<file path="src/rtl/ifu_pkg.sv">
// Shared types and constants for the instruction fetch unit.
package ifu_pkg;

    typedef enum logic {
        FETCH = 1'b0,
        DRAIN = 1'b1
    } ifu_state_t;

    // Next-PC source select for the PC register
    typedef enum logic [1:0] {
        PC_INC  = 2'd0,
        PC_BR   = 2'd1,
        PC_PEND = 2'd2
    } pc_src_t;

    localparam logic [31:0] IFU_NOP      = 32'h0000_0013;
    localparam logic [31:0] IFU_RESET_PC = 32'h0000_0000;

    // Fetch addresses are always word aligned; low two bits are dropped
    function automatic logic [31:0] word_align(input logic [31:0] a);
        return a & 32'hFFFF_FFFC;
    endfunction

endpackage

</file>
<file path="src/rtl/ifu_imem_if.sv">
// Instruction-memory request/response bundle.
interface ifu_imem_if;
    logic        imem_read;
    logic [31:0] imem_address;
    logic [31:0] imem_readdata;
    logic        imem_busywait;

    modport master (output imem_read, imem_address, input imem_readdata, imem_busywait);
    modport slave  (input imem_read, imem_address, output imem_readdata, imem_busywait);
endinterface

</file>
<file path="src/rtl/ifu_pc_reg.sv">
// PC and pending-redirect storage with next-PC selection and +4 adder.
module ifu_pc_reg
    import ifu_pkg::*;
#(
    parameter logic [31:0] RESET_PC = IFU_RESET_PC
) (
    input  logic        clk,
    input  logic        reset,
    input  logic        pc_ld,
    input  pc_src_t     pc_src,
    input  logic        pend_we,
    input  logic [31:0] branch_target,
    output logic [31:0] pc,
    output logic [31:0] pc_plus_4
);

    logic [31:0] pend;
    logic [31:0] target_al;
    logic [31:0] pc_nxt;

    assign target_al = word_align(branch_target);
    assign pc_plus_4 = pc + 32'd4;   // wraps modulo 2^32

    // Next-PC mux; a branch arriving in the same cycle beats the stored target
    always_comb begin
        pc_nxt = pc_plus_4;
        case (pc_src)
            PC_INC:  pc_nxt = pc_plus_4;
            PC_BR:   pc_nxt = target_al;
            PC_PEND: pc_nxt = pend;
            default: pc_nxt = pc_plus_4;
        endcase
    end

    // PC register
    always_ff @(posedge clk or posedge reset) begin
        if (reset)      pc <= word_align(RESET_PC);
        else if (pc_ld) pc <= pc_nxt;
    end

    // Pending redirect captured while an access is draining
    always_ff @(posedge clk or posedge reset) begin
        if (reset)        pend <= 32'h0;
        else if (pend_we) pend <= target_al;
    end

endmodule

</file>
<file path="src/rtl/instruction_fetch_unit.sv">
// Instruction fetch unit: drives the instruction memory, hands fetched
// words to IF/ID and handles redirects, including ones that land while
// a memory access is still in flight (DRAIN).
module instruction_fetch_unit
    import ifu_pkg::*;
#(
    parameter logic [31:0] RESET_PC = IFU_RESET_PC
) (
    input  logic              clk,
    input  logic              reset,
    input  logic              branch_taken,
    input  logic [31:0]       branch_target,
    input  logic              stall,
    ifu_imem_if.master        imem,
    output logic [31:0]       OUT_pc,
    output logic [31:0]       OUT_pc_plus_4,
    output logic [31:0]       OUT_instruction,
    output logic              busywait
);

    ifu_state_t  state, state_nxt;
    logic        pc_ld, pend_we, bubble, mem_read;
    pc_src_t     pc_src;
    logic [31:0] pc, pc_plus_4;

    ifu_pc_reg #(.RESET_PC(RESET_PC)) u_pc_reg (
        .clk           (clk),
        .reset         (reset),
        .pc_ld         (pc_ld),
        .pc_src        (pc_src),
        .pend_we       (pend_we),
        .branch_target (branch_target),
        .pc            (pc),
        .pc_plus_4     (pc_plus_4)
    );

    // State register
    always_ff @(posedge clk or posedge reset) begin
        if (reset) state <= FETCH;
        else       state <= state_nxt;
    end

    // Next state, PC control and handshake outputs
    always_comb begin
        state_nxt = state;
        pc_ld     = 1'b0;
        pc_src    = PC_INC;
        pend_we   = 1'b0;
        mem_read  = 1'b1;
        busywait  = 1'b1;
        bubble    = 1'b0;
        if (reset) begin
            mem_read = 1'b0;
        end else begin
            case (state)
                FETCH: begin
                    if (branch_taken) begin
                        bubble   = 1'b1;
                        busywait = 1'b0;
                        if (!imem.imem_busywait) begin
                            pc_ld  = 1'b1;
                            pc_src = PC_BR;
                        end else begin
                            // in-flight access cannot be aborted; park the target
                            pend_we   = 1'b1;
                            state_nxt = DRAIN;
                        end
                    end else if (!stall && !imem.imem_busywait) begin
                        busywait = 1'b0;
                        pc_ld    = 1'b1;
                        pc_src   = PC_INC;
                    end
                end
                DRAIN: begin
                    bubble   = 1'b1;
                    busywait = 1'b0;
                    pend_we  = branch_taken;
                    if (!imem.imem_busywait) begin
                        pc_ld     = 1'b1;
                        pc_src    = branch_taken ? PC_BR : PC_PEND;
                        state_nxt = FETCH;
                    end
                end
                default: state_nxt = FETCH;
            endcase
        end
    end

    // IF/ID payload: zeros in reset, NOP bubble on redirect, else the fetch
    always_comb begin
        OUT_pc          = pc;
        OUT_pc_plus_4   = pc_plus_4;
        OUT_instruction = imem.imem_readdata;
        if (reset) begin
            OUT_pc          = 32'h0;
            OUT_pc_plus_4   = 32'h0;
            OUT_instruction = 32'h0;
        end else if (bubble) begin
            OUT_pc          = 32'h0;
            OUT_pc_plus_4   = 32'h0;
            OUT_instruction = IFU_NOP;
        end
    end

    assign imem.imem_read    = mem_read;
    assign imem.imem_address = pc;

endmodule

</file>
<file path="src/flat_wrapper.sv">
// flat-port wrapper written by rule: the top's interface ports become plain ports
module instruction_fetch_unit_flat import ifu_pkg::*;
#(
    parameter logic [31:0] RESET_PC = IFU_RESET_PC
)
  (clk, reset, branch_taken, branch_target, stall, OUT_pc, OUT_pc_plus_4, OUT_instruction, busywait, imem_imem_read, imem_imem_address, imem_imem_readdata, imem_imem_busywait);
  ifu_imem_if imem_i ();
  input  logic clk;
  input  logic reset;
  input  logic branch_taken;
  input  logic [31:0] branch_target;
  input  logic stall;
  output logic [31:0] OUT_pc;
  output logic [31:0] OUT_pc_plus_4;
  output logic [31:0] OUT_instruction;
  output logic busywait;
  output wire logic [$bits(imem_i.imem_read)-1:0] imem_imem_read;
  output wire logic [$bits(imem_i.imem_address)-1:0] imem_imem_address;
  input wire logic [$bits(imem_i.imem_readdata)-1:0] imem_imem_readdata;
  input wire logic [$bits(imem_i.imem_busywait)-1:0] imem_imem_busywait;
  assign imem_imem_read = imem_i.imem_read;
  assign imem_imem_address = imem_i.imem_address;
  assign imem_i.imem_readdata = imem_imem_readdata;
  assign imem_i.imem_busywait = imem_imem_busywait;
  instruction_fetch_unit #(.RESET_PC(RESET_PC)) u_core (.clk(clk), .reset(reset), .branch_taken(branch_taken), .branch_target(branch_target), .stall(stall), .imem(imem_i), .OUT_pc(OUT_pc), .OUT_pc_plus_4(OUT_pc_plus_4), .OUT_instruction(OUT_instruction), .busywait(busywait));
endmodule
</file>
<file path="config.mk">
export PLATFORM = ihp-sg13g2
export DESIGN_NAME = instruction_fetch_unit_flat
export DESIGN_NICKNAME = d
export VERILOG_FILES = /design/src/rtl/ifu_pkg.sv /design/src/rtl/ifu_imem_if.sv /design/src/rtl/ifu_pc_reg.sv /design/src/rtl/instruction_fetch_unit.sv /design/src/flat_wrapper.sv
export SDC_FILE = /design/constraint.sdc
export NUM_CORES = 1
export LEC_CHECK = 0
export BUFFER_PORTS_ARGS = -buffer_cell sg13g2_buf_2
export CAP_MARGIN = 20
export CELL_PAD_IN_SITES_DETAIL_PLACEMENT = 0
export CELL_PAD_IN_SITES_GLOBAL_PLACEMENT = 1
export CORE_MARGIN = 20
export CORE_UTILIZATION = 35
export CTS_BUF_LIST = sg13g2_buf_16
export DETAILED_ROUTE_END_ITERATION = 10
export PLACE_DENSITY = 0.78
export SLEW_MARGIN = 20
export SYNTH_ARGS = -nofsm -noshare
export SYNTH_HDL_FRONTEND = slang
export SYNTH_SLANG_ARGS = --single-unit
export TNS_END_PERCENT = 10
</file>
<file path="constraint.sdc">
create_clock -name clk -period 2.6 [get_ports clk]
set_clock_uncertainty 0.05 [all_clocks]
set_input_delay 0.13 -clock clk [delete_from_list [all_inputs] [get_ports clk]]
set_output_delay 0.13 -clock clk [all_outputs]
set_load 0.01 [all_outputs]
</file>
==> impl_metrics.py, run 1 <==
metrics = {
    "run_status": {
        "status": "finished, violations left",
        "violations": "max-fanout violations",
    },
    "clock_network": {
        "clock-sinks": 61,
        "cts_tree": "done",
        "htree_levels": 4,
        "clock_latency_ns": 0.21,
        "cts.path.max_buffers": 2,
        "numCtsBuffers": 17,
        "ctsResizeCount": 0,
        "path_clk_slew_ns": 0.02,
        "postCtsSetupBuffers": 0,
        "hold_buffers": 0,
        "cts-root-buf": "buf_16",
    },
    "route": {
        "drt-initial-drc-count": 222,
        "vias": 4391,
        "wire_per_inst_um": 31.67,
        "ant_nets": 0,
        "via_per_inst": 6.048,
        "drt-metal2-wl_um": 12460,
        "wl_metal4_um": 459,
        "first_pass_iters": 4,
        "dr_wl_metal3_um": 10080,
        "drt_wl_total_um": 23000,
        "drcViolationCount": 0,
    },
    "sta": {
        "drv_fanout": 1,
        "relSlewSlack_pct": 81.40,
        "worstMarginPinSlew_ns": 0.4664,
        "setup_tns_ns": 0,
        "setup_viol": 0,
        "rsz0062_at_grt": "false",
        "timing.fmax_ghz": 0.4743,
        "slew_violations": 0,
        "post-route-period-util_pct": 81.10,
        "hold_violations": 0,
        "timing.final.crit_period_ns": 2.108,
    },
    "critical_path": {
        "reg2reg_depth": 5,
        "crit_required_ns": 2.42,
        "cp_max_fo": 8,
        "timing_worst_setup_path_type": "reg -> out",
        "start_kind": "flip-flop",
        "critPathCaptureType": "output port",
        "r2r_setup_slack_ns": 0.79,
        "worstPathArrival_ns": 1.93,
    },
    "logic_synthesis": {
        "ys_ff_latch": 61,
        "synth_xor_area_share_pct": 5.521,
        "synth_compound_gate_area_share_pct": 16.77,
        "synth_top_cell_by_area": "dfrbpq_1",
        "synthCells": 515,
        "yosysTopAreaCellShare_pct": 39.20,
        "yosysWarnings": 1,
        "yosys.cell_types.count": 33,
        "synth_comb_area_leader": "simple AND/OR/NAND/NOR gates",
        "synth_area_leaders": "dfrbpq_1 (39%), a22oi_1 (7.8%), mux2_1 (7.1%)",
        "synth_seq_area_share_pct": 39.20,
        "yosys.area_share.simple_pct": 22.42,
        "synth_area_sq_mm": 0.007626,
        "syn_area_per_cell_sq_um": 14.81,
        "synthMuxAreaShare_pct": 7.140,
    },
    "floorplanning": {
        "num_rows": 38,
        "initial_utilization_pct": 36.03,
        "core_sq_mm": 0.02117,
        "pin_count": 199,
        "dieArea_sq_mm": 0.03520,
        "die_w_um": 187.6,
        "die_y_um": 187.6,
        "n_tap_cell": 0,
    },
    "global_routing": {
        "grt_pass1_vias": 4561,
        "grt_use_total_pct": 8.636,
        "antenna_found_initial": 0,
        "grt.overflow.total": 0,
        "grt_max_degree": 17,
        "grt_first_pass_wirelength_um": 34360,
    },
    "final_layout": {
        "diodes": 0,
        "final_nets": 794,
        "regArea_sq_mm": 0.002988,
        "final_cell_area_sq_mm": 0.01004,
        "layout_common_cells": "buf_2 (192), nor2_1 (63), dfrbpq_1 (61)",
        "drive_above_1_share_pct": 30.03,
        "final_common_cell": "buf_2",
        "multi_input_area_sq_mm": 0.003955,
        "nFillCells": 1295,
        "area_growth_pct": 31.69,
    },
    "run": {
        "max-cap-violations": 0,
    },
    "power": {
        "p_leak_nw": 755.2,
        "p_per_area_mw_per_mm2": 327.4,
        "irDropWorstVdd_mv": 5.541,
    },
    "placed_design": {
        "place_hpwl_um": 19060,
        "post_dp_cell_area_sq_mm": 0.009255,
        "gp_congestion": 0.5736,
        "port_buffers": 190,
    },
    "hold_path": {
        "hold_path_class": "in -> reg",
        "hold_depth": 2,
    },
}
-- power by group --
group / internal (mW) / switching [mW]
sequential: 1.46 / 0.0867
combinational: 0.205 / 0.236
clock: 0.944 / 0.355
-- cells in the mapped netlist --
cell type and number:
a21o_1 24, a21oi_1 9, a221oi_1 6, a22oi_1 55
and2_1 35, and3_1 4, and4_1 7, buf_1 35
buf_16 1, buf_2 11, buf_4 2, buf_8 2
dfrbpq_1 61, inv_1 34, inv_2 2, mux2_1 30
nand2_1 22, nand2b_1 5, nand3_1 17, nand4_1 13
nor2_1 63, nor2_2 3, nor2b_1 3, nor2b_2 1
nor3_1 5, nor3_2 2, nor4_1 3, nor4_2 1
o21ai_1 23, or2_1 2, or4_1 4, tielo 1
xnor2_1 29
-- critical path: stages (launching register included) --
cell      delay (ns)
dfrbpq_1        0.26
nand4_1         0.38
nor3_2          0.37
nand4_1         0.36
xnor2_1         0.17
nor2_1          0.07
buf_2           0.10
-- routing by layer --
metal   up-vias  share of wire (%)  global-route usage, %
Metal1     2251                  -                      -
Metal4        0                2.0                 0.1009
Metal5        -                  0                      0
Metal3       89                 44                  13.41
Metal2     2051                 54                  22.03
-- kinds of logic after synthesis --
| logic type | count (synthesis) |
|---|---|
| xor+xnor | 29 |
| mux | 30 |
| simple gates | 190 |
| buf+inv | 87 |
| flops | 61 |
| compound gates | 117 |
| other cells | 1 |
-- final cells by class --
cell class / count / share of cell area (%)
multi-input combinational: 366 / 39.39
sequential: 61 / 29.76
timing repair buffer: 237 / 20.60
clock buffer: 17 / 7.678
inverter: 36 / 1.987
tie: 6 / 0.4336
clock inverter: 3 / 0.1626
-- path summary, 6_finish.rpt --
| path | from | to |
|---|---|---|
| worst max register to register | u_core.u_pc_reg.pc[3] | u_core.u_pc_reg.pc[22] |
| worst min-delay path | branch_target[6] | u_core.u_pc_reg.pend[6] |
| worst min register to register | u_core.u_pc_reg.pend[15] | u_core.u_pc_reg.pend[15] |
| max in group asynchronous | reset | u_core.u_pc_reg.pc[19] |
| min in group asynchronous | reset | u_core.u_pc_reg.pend[31] |
| worst max-delay path | u_core.u_pc_reg.pc[3] | OUT_pc_plus_4[22] |
-- metrics by stage --
step | util (%) | hold WS (ns) | power [mW] | setup slack [ns] | instances
after CTS | 47.45 | 0.03718 | 3.299 | 0.4606 | 726
after global routing | 47.45 | 0.02741 | 3.397 | 0.2581 | 726
final | 47.45 | 0.06685 | 3.288 | 0.4915 | 726
after floorplan | - | 0.2092 | 1.819 | 0.5661 | 520
after global placement | 43.73 | 0.2592 | 1.983 | 0.7602 | 706
after detailed placement | 43.73 | 0.2586 | 1.997 | 0.7254 | 706
-- sequential cells by signal (all words and copies together), names as in the netlist --
| name | flops |
|---|---|
| u_core.u_pc_reg.pend | 30 |
| u_core.state | 1 |
| u_core.u_pc_reg.pc | 30 |
(Power assumes the default switching activity.)
==> run 2: changes to the inputs <==
- clock period: 2.6 -> 2.2 ns (I/O delays scaled with it)
==> run 2 against run 1 <==
Net effect:
- the flow still finishes with violations (max-fanout violations)
- worst setup slack got worse by 0.30 ns
- sequential share of layout area decreased by 0.39 points
- clock power increased by 18%
- critical path type unchanged
- global-route usage about the same
- first-iteration DRC count increased by 3.6%
==> impl_metrics.py, run 2 (synthesis results as in run 1) <==
metrics = {
    "route": {
        "drt-initial-drc-count": 230,
        "first_pass_iters": 6,
        "dr_wl_metal3_um": 9993,
        "via_per_inst": 6.026,
        "drcViolationCount": 0,
        "drt_wl_total_um": 22980,
        "wire_per_inst_um": 31.17,
        "vias": 4441,
        "wl_metal4_um": 616,
        "drt-metal2-wl_um": 12370,
        "ant_nets": 0,
    },
    "placed_design": {
        "post-place-ws_ns": 0.3434,
        "dpl.cell_count": 708,
        "gp_congestion": 0.5736,
        "place_hpwl_um": 19080,
        "port_buffers": 190,
    },
    "global_routing": {
        "grt.overflow.total": 0,
        "grt_max_degree": 17,
        "grt_pass1_vias": 4636,
        "grt_use_total_pct": 8.608,
        "grt_first_pass_wirelength_um": 34230,
        "antenna_found_initial": 0,
    },
    "run_status": {
        "status": "finished, violations left",
        "violations": "max-fanout violations",
    },
    "floorplanning": {
        "dieArea_sq_mm": 0.03520,
        "pin_count": 199,
        "core_sq_mm": 0.02117,
        "die_y_um": 187.6,
        "die_w_um": 187.6,
        "num_rows": 38,
        "initial_utilization_pct": 36.03,
        "n_tap_cell": 0,
    },
    "sta": {
        "fin_ws_ns": 0.1912,
        "timing.final.crit_period_ns": 2.009,
        "timing.fmax_ghz": 0.4978,
        "slew_violations": 0,
        "hold_violations": 0,
        "rsz0062_at_grt": "false",
        "setup_tns_ns": 0,
        "setup_viol": 0,
        "drv_fanout": 1,
        "worstMarginPinSlew_ns": 0.3841,
        "relSlewSlack_pct": 84.68,
        "post-route-period-util_pct": 91.31,
    },
    "hold_path": {
        "hold_path_class": "in -> reg",
    },
    "final_layout": {
        "instances_no_fill": 737,
        "drive_above_1_share_pct": 29.99,
        "area_growth_pct": 33.52,
        "final_nets": 805,
        "diodes": 0,
        "nFillCells": 1324,
        "layout_common_cells": "buf_2 (194), nor2_1 (63), dfrbpq_1 (60)",
        "final_common_cell": "buf_2",
        "top_regs": "u_core.u_pc_reg.pc: 30 flops, u_core.u_pc_reg.pend: 30 flops, u_core.state: 1 flops",
    },
    "critical_path": {
        "r2r_setup_slack_ns": 0.48,
        "reg2reg_depth": 5,
        "timing_worst_setup_path_type": "reg -> out",
        "critPathCaptureType": "output port",
        "rr_startpoint": "u_core.u_pc_reg.pc[4]",
        "worstPathArrival_ns": 1.85,
        "crit_required_ns": 2.04,
        "reg2reg_to": "u_core.u_pc_reg.pc[21]",
        "crit_path_end": "OUT_pc_plus_4[22]",
        "cp_max_fo": 8,
        "crit_start": "u_core.u_pc_reg.pc[4]",
        "start_kind": "flip-flop",
    },
    "power": {
        "irDropWorstVdd_mv": 4.190,
        "p_per_area_mw_per_mm2": 382.1,
        "p_leak_nw": 743.3,
    },
    "clock_network": {
        "cts-root-buf": "buf_16",
        "clock_latency_ns": 0.22,
        "cts.path.max_buffers": 2,
        "htree_levels": 4,
        "cts_tree": "done",
        "clock-sinks": 61,
        "numCtsBuffers": 17,
        "path_clk_slew_ns": 0.02,
    },
    "run": {
        "max-cap-violations": 0,
    },
}
==> run 2: cell count changes in the layout (fill, tap and decap cells not counted), sizes merged <==
cell / before / now
buf: 254 / 259
dlygate4sd3: 0 / 6
==> run 2: metrics by stage <==
stage	hold WS (ns)	utilization [%]	total power, mW	cell area, sq um
finish	0.04491	48.11	3.891	10180
floorplan	0.1892	-	2.150	7662
global route	0.001556	48.11	4.022	10180
detailed placement	0.2574	43.80	2.358	9272
global placement	0.2580	43.80	2.344	9272
CTS	0.02341	47.52	3.905	10060
==> run 2: how the worst min path moves through the flow <==
| stage | slack (ns) | startpoint | endpoint | depth (start not counted) |
|---|---|---|---|---|
| 3_5_place_dp | 0.26 | u_core.u_pc_reg.pend[31] | u_core.u_pc_reg.pend[31] | 1 |
| 6_report | 0.04 | branch_target[31] | u_core.u_pc_reg.pend[31] | 2 |
| 4_1_cts | 0.02 | branch_target[7] | u_core.u_pc_reg.pend[7] | 2 |
| 5_1_grt | 0.002 | branch_target[4] | u_core.u_pc_reg.pend[4] | 2 |
| 3_3_place_gp | 0.26 | imem_imem_busywait | u_core.state | 3 |
| 2_1_floorplan | 0.19 | branch_target[10] | u_core.u_pc_reg.pend[10] | 1 |
==> run 2: layer usage <==
| metal | part of all wire, % | global-route usage (%) | vias to the layer above |
|---|---|---|---|
| Metal1 | - | - | 2263 |
| Metal2 | 54 | 21.83 | 2066 |
| Metal3 | 43 | 13.47 | 112 |
| Metal4 | 2.7 | 0.1009 | 0 |
| Metal5 | 0 | 0 | - |
==> run 2: final cells by class <==
class,instances,area [sq um],area share [%]
tie,6,43.55,0.4277
sequential,61,2990,29.37
inverter,36,199.6,1.960
clock inverter,3,16.33,0.1604
multi-input combinational,366,3955,38.85
timing repair buffer,248,2206,21.67
clock buffer,17,771.1,7.573
==> run 2: what timing repair did <==
item / 4_1_cts / 5_1_grt
hold buffers: 0 / 6
endpoints found under the setup margin: 0 / 4
setup buffers: 0 / 3
gates resized for setup: 0 / 1
hold endpoints to repair: 0 / 6
==> run 2: critical path: stages (launching register included) <==
cell and delay (ns):
dfrbpq_1 0.21, nand4_1 0.35, nor3_2 0.36, nand4_1 0.35, xnor2_1 0.18, nor2_1 0.08
buf_2 0.10
==> run 2: power by group <==
| part | switching (mW) | total (mW) | internal [mW] |
|---|---|---|---|
| combinational | 0.277 | 0.526 | 0.249 |
| clock | 0.419 | 1.53 | 1.12 |
| sequential | 0.104 | 1.83 | 1.73 |
==> run 3: changes to the inputs <==
- ABC_AREA: not set -> 1
- CTS_CLUSTER_SIZE: not set -> 6
- PLACE_DENSITY: 0.78 -> 0.81
==> run 3 against run 2 <==
Net effect:
- sequential cell count did not move
- critical endpoint is now OUT_pc_plus_4[29]
- sequential power rose by 5%
- critical path type unchanged
- via count fell by 12%
- combinational power rose by 83%
- register-to-register slack got worse by 0.56 ns
- worst hold slack improved by 0.0090 ns
- sequential share of layout area rose by 2.1 points
- the flow finishes with violations (max-fanout violations, negative setup slack)
- worst setup slack got worse by 0.50 ns
==> impl_metrics.py, run 3 <==
metrics = {
    "run_status": {
        "status": "finished, violations left",
        "violations": "max-fanout violations, negative setup slack",
    },
    "sta": {
        "setup_viol": 15,
        "timing.final.crit_period_ns": 2.508,
        "timing.fmax_ghz": 0.3988,
        "hold_violations": 0,
        "relSlewSlack_pct": 84.72,
        "worstMarginPinSlew_ns": 0.3831,
        "fin_ws_ns": -0.3078,
        "rsz0062_at_grt": "true",
        "drv_fanout": 1,
        "post-route-period-util_pct": 114.0,
        "slew_violations": 0,
    },
    "critical_path": {
        "cp_max_fo": 4,
        "timing_worst_setup_path_type": "reg -> out",
        "crit_start": "u_core.u_pc_reg.pc[4]",
        "rr_startpoint": "u_core.u_pc_reg.pc[4]",
        "reg2reg_to": "u_core.u_pc_reg.pc[30]",
        "crit_required_ns": 2.04,
        "critPathCaptureType": "output port",
        "r2r_setup_slack_ns": -0.08,
        "start_kind": "flip-flop",
        "crit_path_end": "OUT_pc_plus_4[29]",
        "worstPathArrival_ns": 2.35,
        "reg2reg_depth": 18,
    },
    "clock_network": {
        "cts_tree": "done",
        "htree_levels": 4,
        "hold_buffers": 0,
        "numCtsBuffers": 17,
        "clock-sinks": 61,
        "path_clk_slew_ns": 0.02,
        "clock_latency_ns": 0.21,
        "cts-root-buf": "buf_16",
        "cts.path.max_buffers": 2,
    },
    "run": {
        "max-cap-violations": 0,
    },
    "hold_path": {
        "hold_path_class": "in -> reg",
        "hold_depth": 2,
        "worstHoldStart": "branch_target[29]",
    },
    "final_layout": {
        "final_common_cell": "buf_2",
        "utilization_pct": 52.43,
        "final_cell_area_sq_mm": 0.009489,
        "drive_above_1_share_pct": 33.19,
        "area_growth_pct": 43.92,
        "final_nets": 755,
        "diodes": 0,
        "layout_common_cells": "buf_2 (196), buf_1 (68), dfrbpq_1 (61)",
        "top_regs": "u_core.u_pc_reg.pc: 30 flops, u_core.u_pc_reg.pend: 30 flops, u_core.state: 1 flops",
    },
    "logic_synthesis": {
        "synth_compound_gate_area_share_pct": 14.32,
        "ys_ff_latch": 61,
        "yosys.cell_types.count": 23,
        "syn_area_per_cell_sq_um": 15.30,
        "synth_xor_area_share_pct": 3.963,
        "yosysTopAreaCellShare_pct": 45.33,
        "synth_comb_area_leader": "simple AND/OR/NAND/NOR gates",
        "synth_area_leaders": "dfrbpq_1 (45%), mux2_1 (8.3%), nor2b_1 (6.7%)",
        "yosysWarnings": 1,
        "synth_area_sq_mm": 0.006594,
        "yosys.area_share.simple_pct": 20.12,
        "synth_top_cell_by_area": "dfrbpq_1",
        "synthMuxAreaShare_pct": 8.257,
        "synthFlopType": "dfrbpq_1",
        "synth_most_common_cell": "dfrbpq_1",
        "synth_seq_area_share_pct": 45.33,
        "synth_common_cells": "dfrbpq_1 (61), nor2_1 (51), nor2b_1 (49), inv_1 (46), a22oi_1 (36)",
        "synthCells": 431,
    },
    "floorplanning": {
        "dieArea_sq_mm": 0.03142,
        "core_sq_mm": 0.01810,
        "n_tap_cell": 0,
        "pin_count": 199,
        "num_rows": 35,
        "die_y_um": 177.3,
        "initial_utilization_pct": 36.43,
        "die_w_um": 177.3,
    },
    "route": {
        "first_pass_iters": 4,
        "drcViolationCount": 0,
        "drt_wl_total_um": 19640,
        "wire_per_inst_um": 28.58,
        "vias": 3893,
        "drt-initial-drc-count": 188,
        "via_per_inst": 5.667,
        "ant_nets": 0,
    },
    "power": {
        "p_per_area_mw_per_mm2": 466.1,
        "p_leak_nw": 599.3,
        "irDropWorstVdd_mv": 5.014,
    },
    "global_routing": {
        "grt_use_total_pct": 8.281,
        "grt_pass1_vias": 4045,
        "grt.overflow.total": 0,
        "grt_first_pass_wirelength_um": 29040,
        "grt_max_degree": 17,
        "antenna_found_initial": 0,
    },
    "placed_design": {
        "place_hpwl_um": 16370,
        "port_buffers": 190,
        "gp_congestion": 0.5995,
        "post_dp_cell_area_sq_mm": 0.008611,
    },
}
## run 3: cell types whose count changed in the layout (fill, tap and decap cells not counted), sizes merged, moves of 18 or more
cell and change:
a21o -24, a22oi -19, o21ai -19, and2 -34, buf +25, nor2b +45
a221oi +18
## run 3: where the power goes
group          switching (mW)  internal, mW  total (mW)
combinational           0.508         0.454       0.962
clock                   0.412          1.12        1.53
sequential              0.125          1.81        1.93
total                    1.04          3.38        4.42
## run 3: cell type report
class	instances	area [sq um]
tie	6	43.55
inverter	46	250.4
multi-input combinational	287	3095
sequential	61	2988
clock buffer	17	771.1
fill	1090	8609
clock inverter	3	16.33
timing repair buffer	267	2324
## run 3: routing by layer
metal   track usage (%)  vias to the layer above  routed length [um]
Metal5                0                        -                   0
Metal4                0                        0                 368
Metal3            13.07                       83                8912
Metal2            20.97                     1792               10360
Metal1                -                     2018                   -
## run 3: cell families after synthesis
family | count (synthesis)
buffers and inverters | 82
xor gates and xnor gates | 18
other | 1
and+or+nand+nor | 157
AOI/OAI and AO/OA | 82
DFF | 61
muxes | 30
## run 3: metrics by stage
stage	setup TNS, ns	total power, mW	std cells	hold WS, ns	setup slack, ns
after floorplan	-3.239	2.469	436	0.1892	-0.3830
after global placement	-0.5589	2.880	660	0.2587	-0.1190
final	-2.099	4.423	687	0.05388	-0.3078
after CTS	-2.226	4.441	686	0.03439	-0.3473
after detailed placement	-1.185	2.897	660	0.2600	-0.1934
after global routing	-6.089	4.598	687	0.03165	-0.5650
## run 3: timing repair
item | 4_1_cts | 5_1_grt
resized for setup | 2 | 5
pin swaps | 4 | 3
setup endpoints to repair | 15 | 20
setup buffers | 6 | 1
## run 3: how the worst min path moves through the flow
stage | to | slack [ns]
2_1_floorplan | u_core.u_pc_reg.pend[10] | 0.19
3_3_place_gp | u_core.u_pc_reg.pend[11] | 0.26
3_5_place_dp | u_core.u_pc_reg.pend[21] | 0.26
4_1_cts | u_core.u_pc_reg.pend[21] | 0.03
5_1_grt | u_core.u_pc_reg.pend[6] | 0.03
6_report | u_core.u_pc_reg.pend[29] | 0.05
## run 3: critical path: stages, from the launching register on
cell      delay [ns]
dfrbpq_1        0.18
nand3_1         0.12
nor3_2          0.11
nand4_1         0.12
buf_2           0.12
nor3_2          0.08
nand4_1         0.15
nor3_2          0.12
nand4_1         0.16
buf_2           0.12
nor3_2          0.08
nand4_1         0.10
buf_2           0.11
nor3_2          0.12
buf_2           0.12
xnor2_1         0.10
nor2b_2         0.13
buf_2           0.09
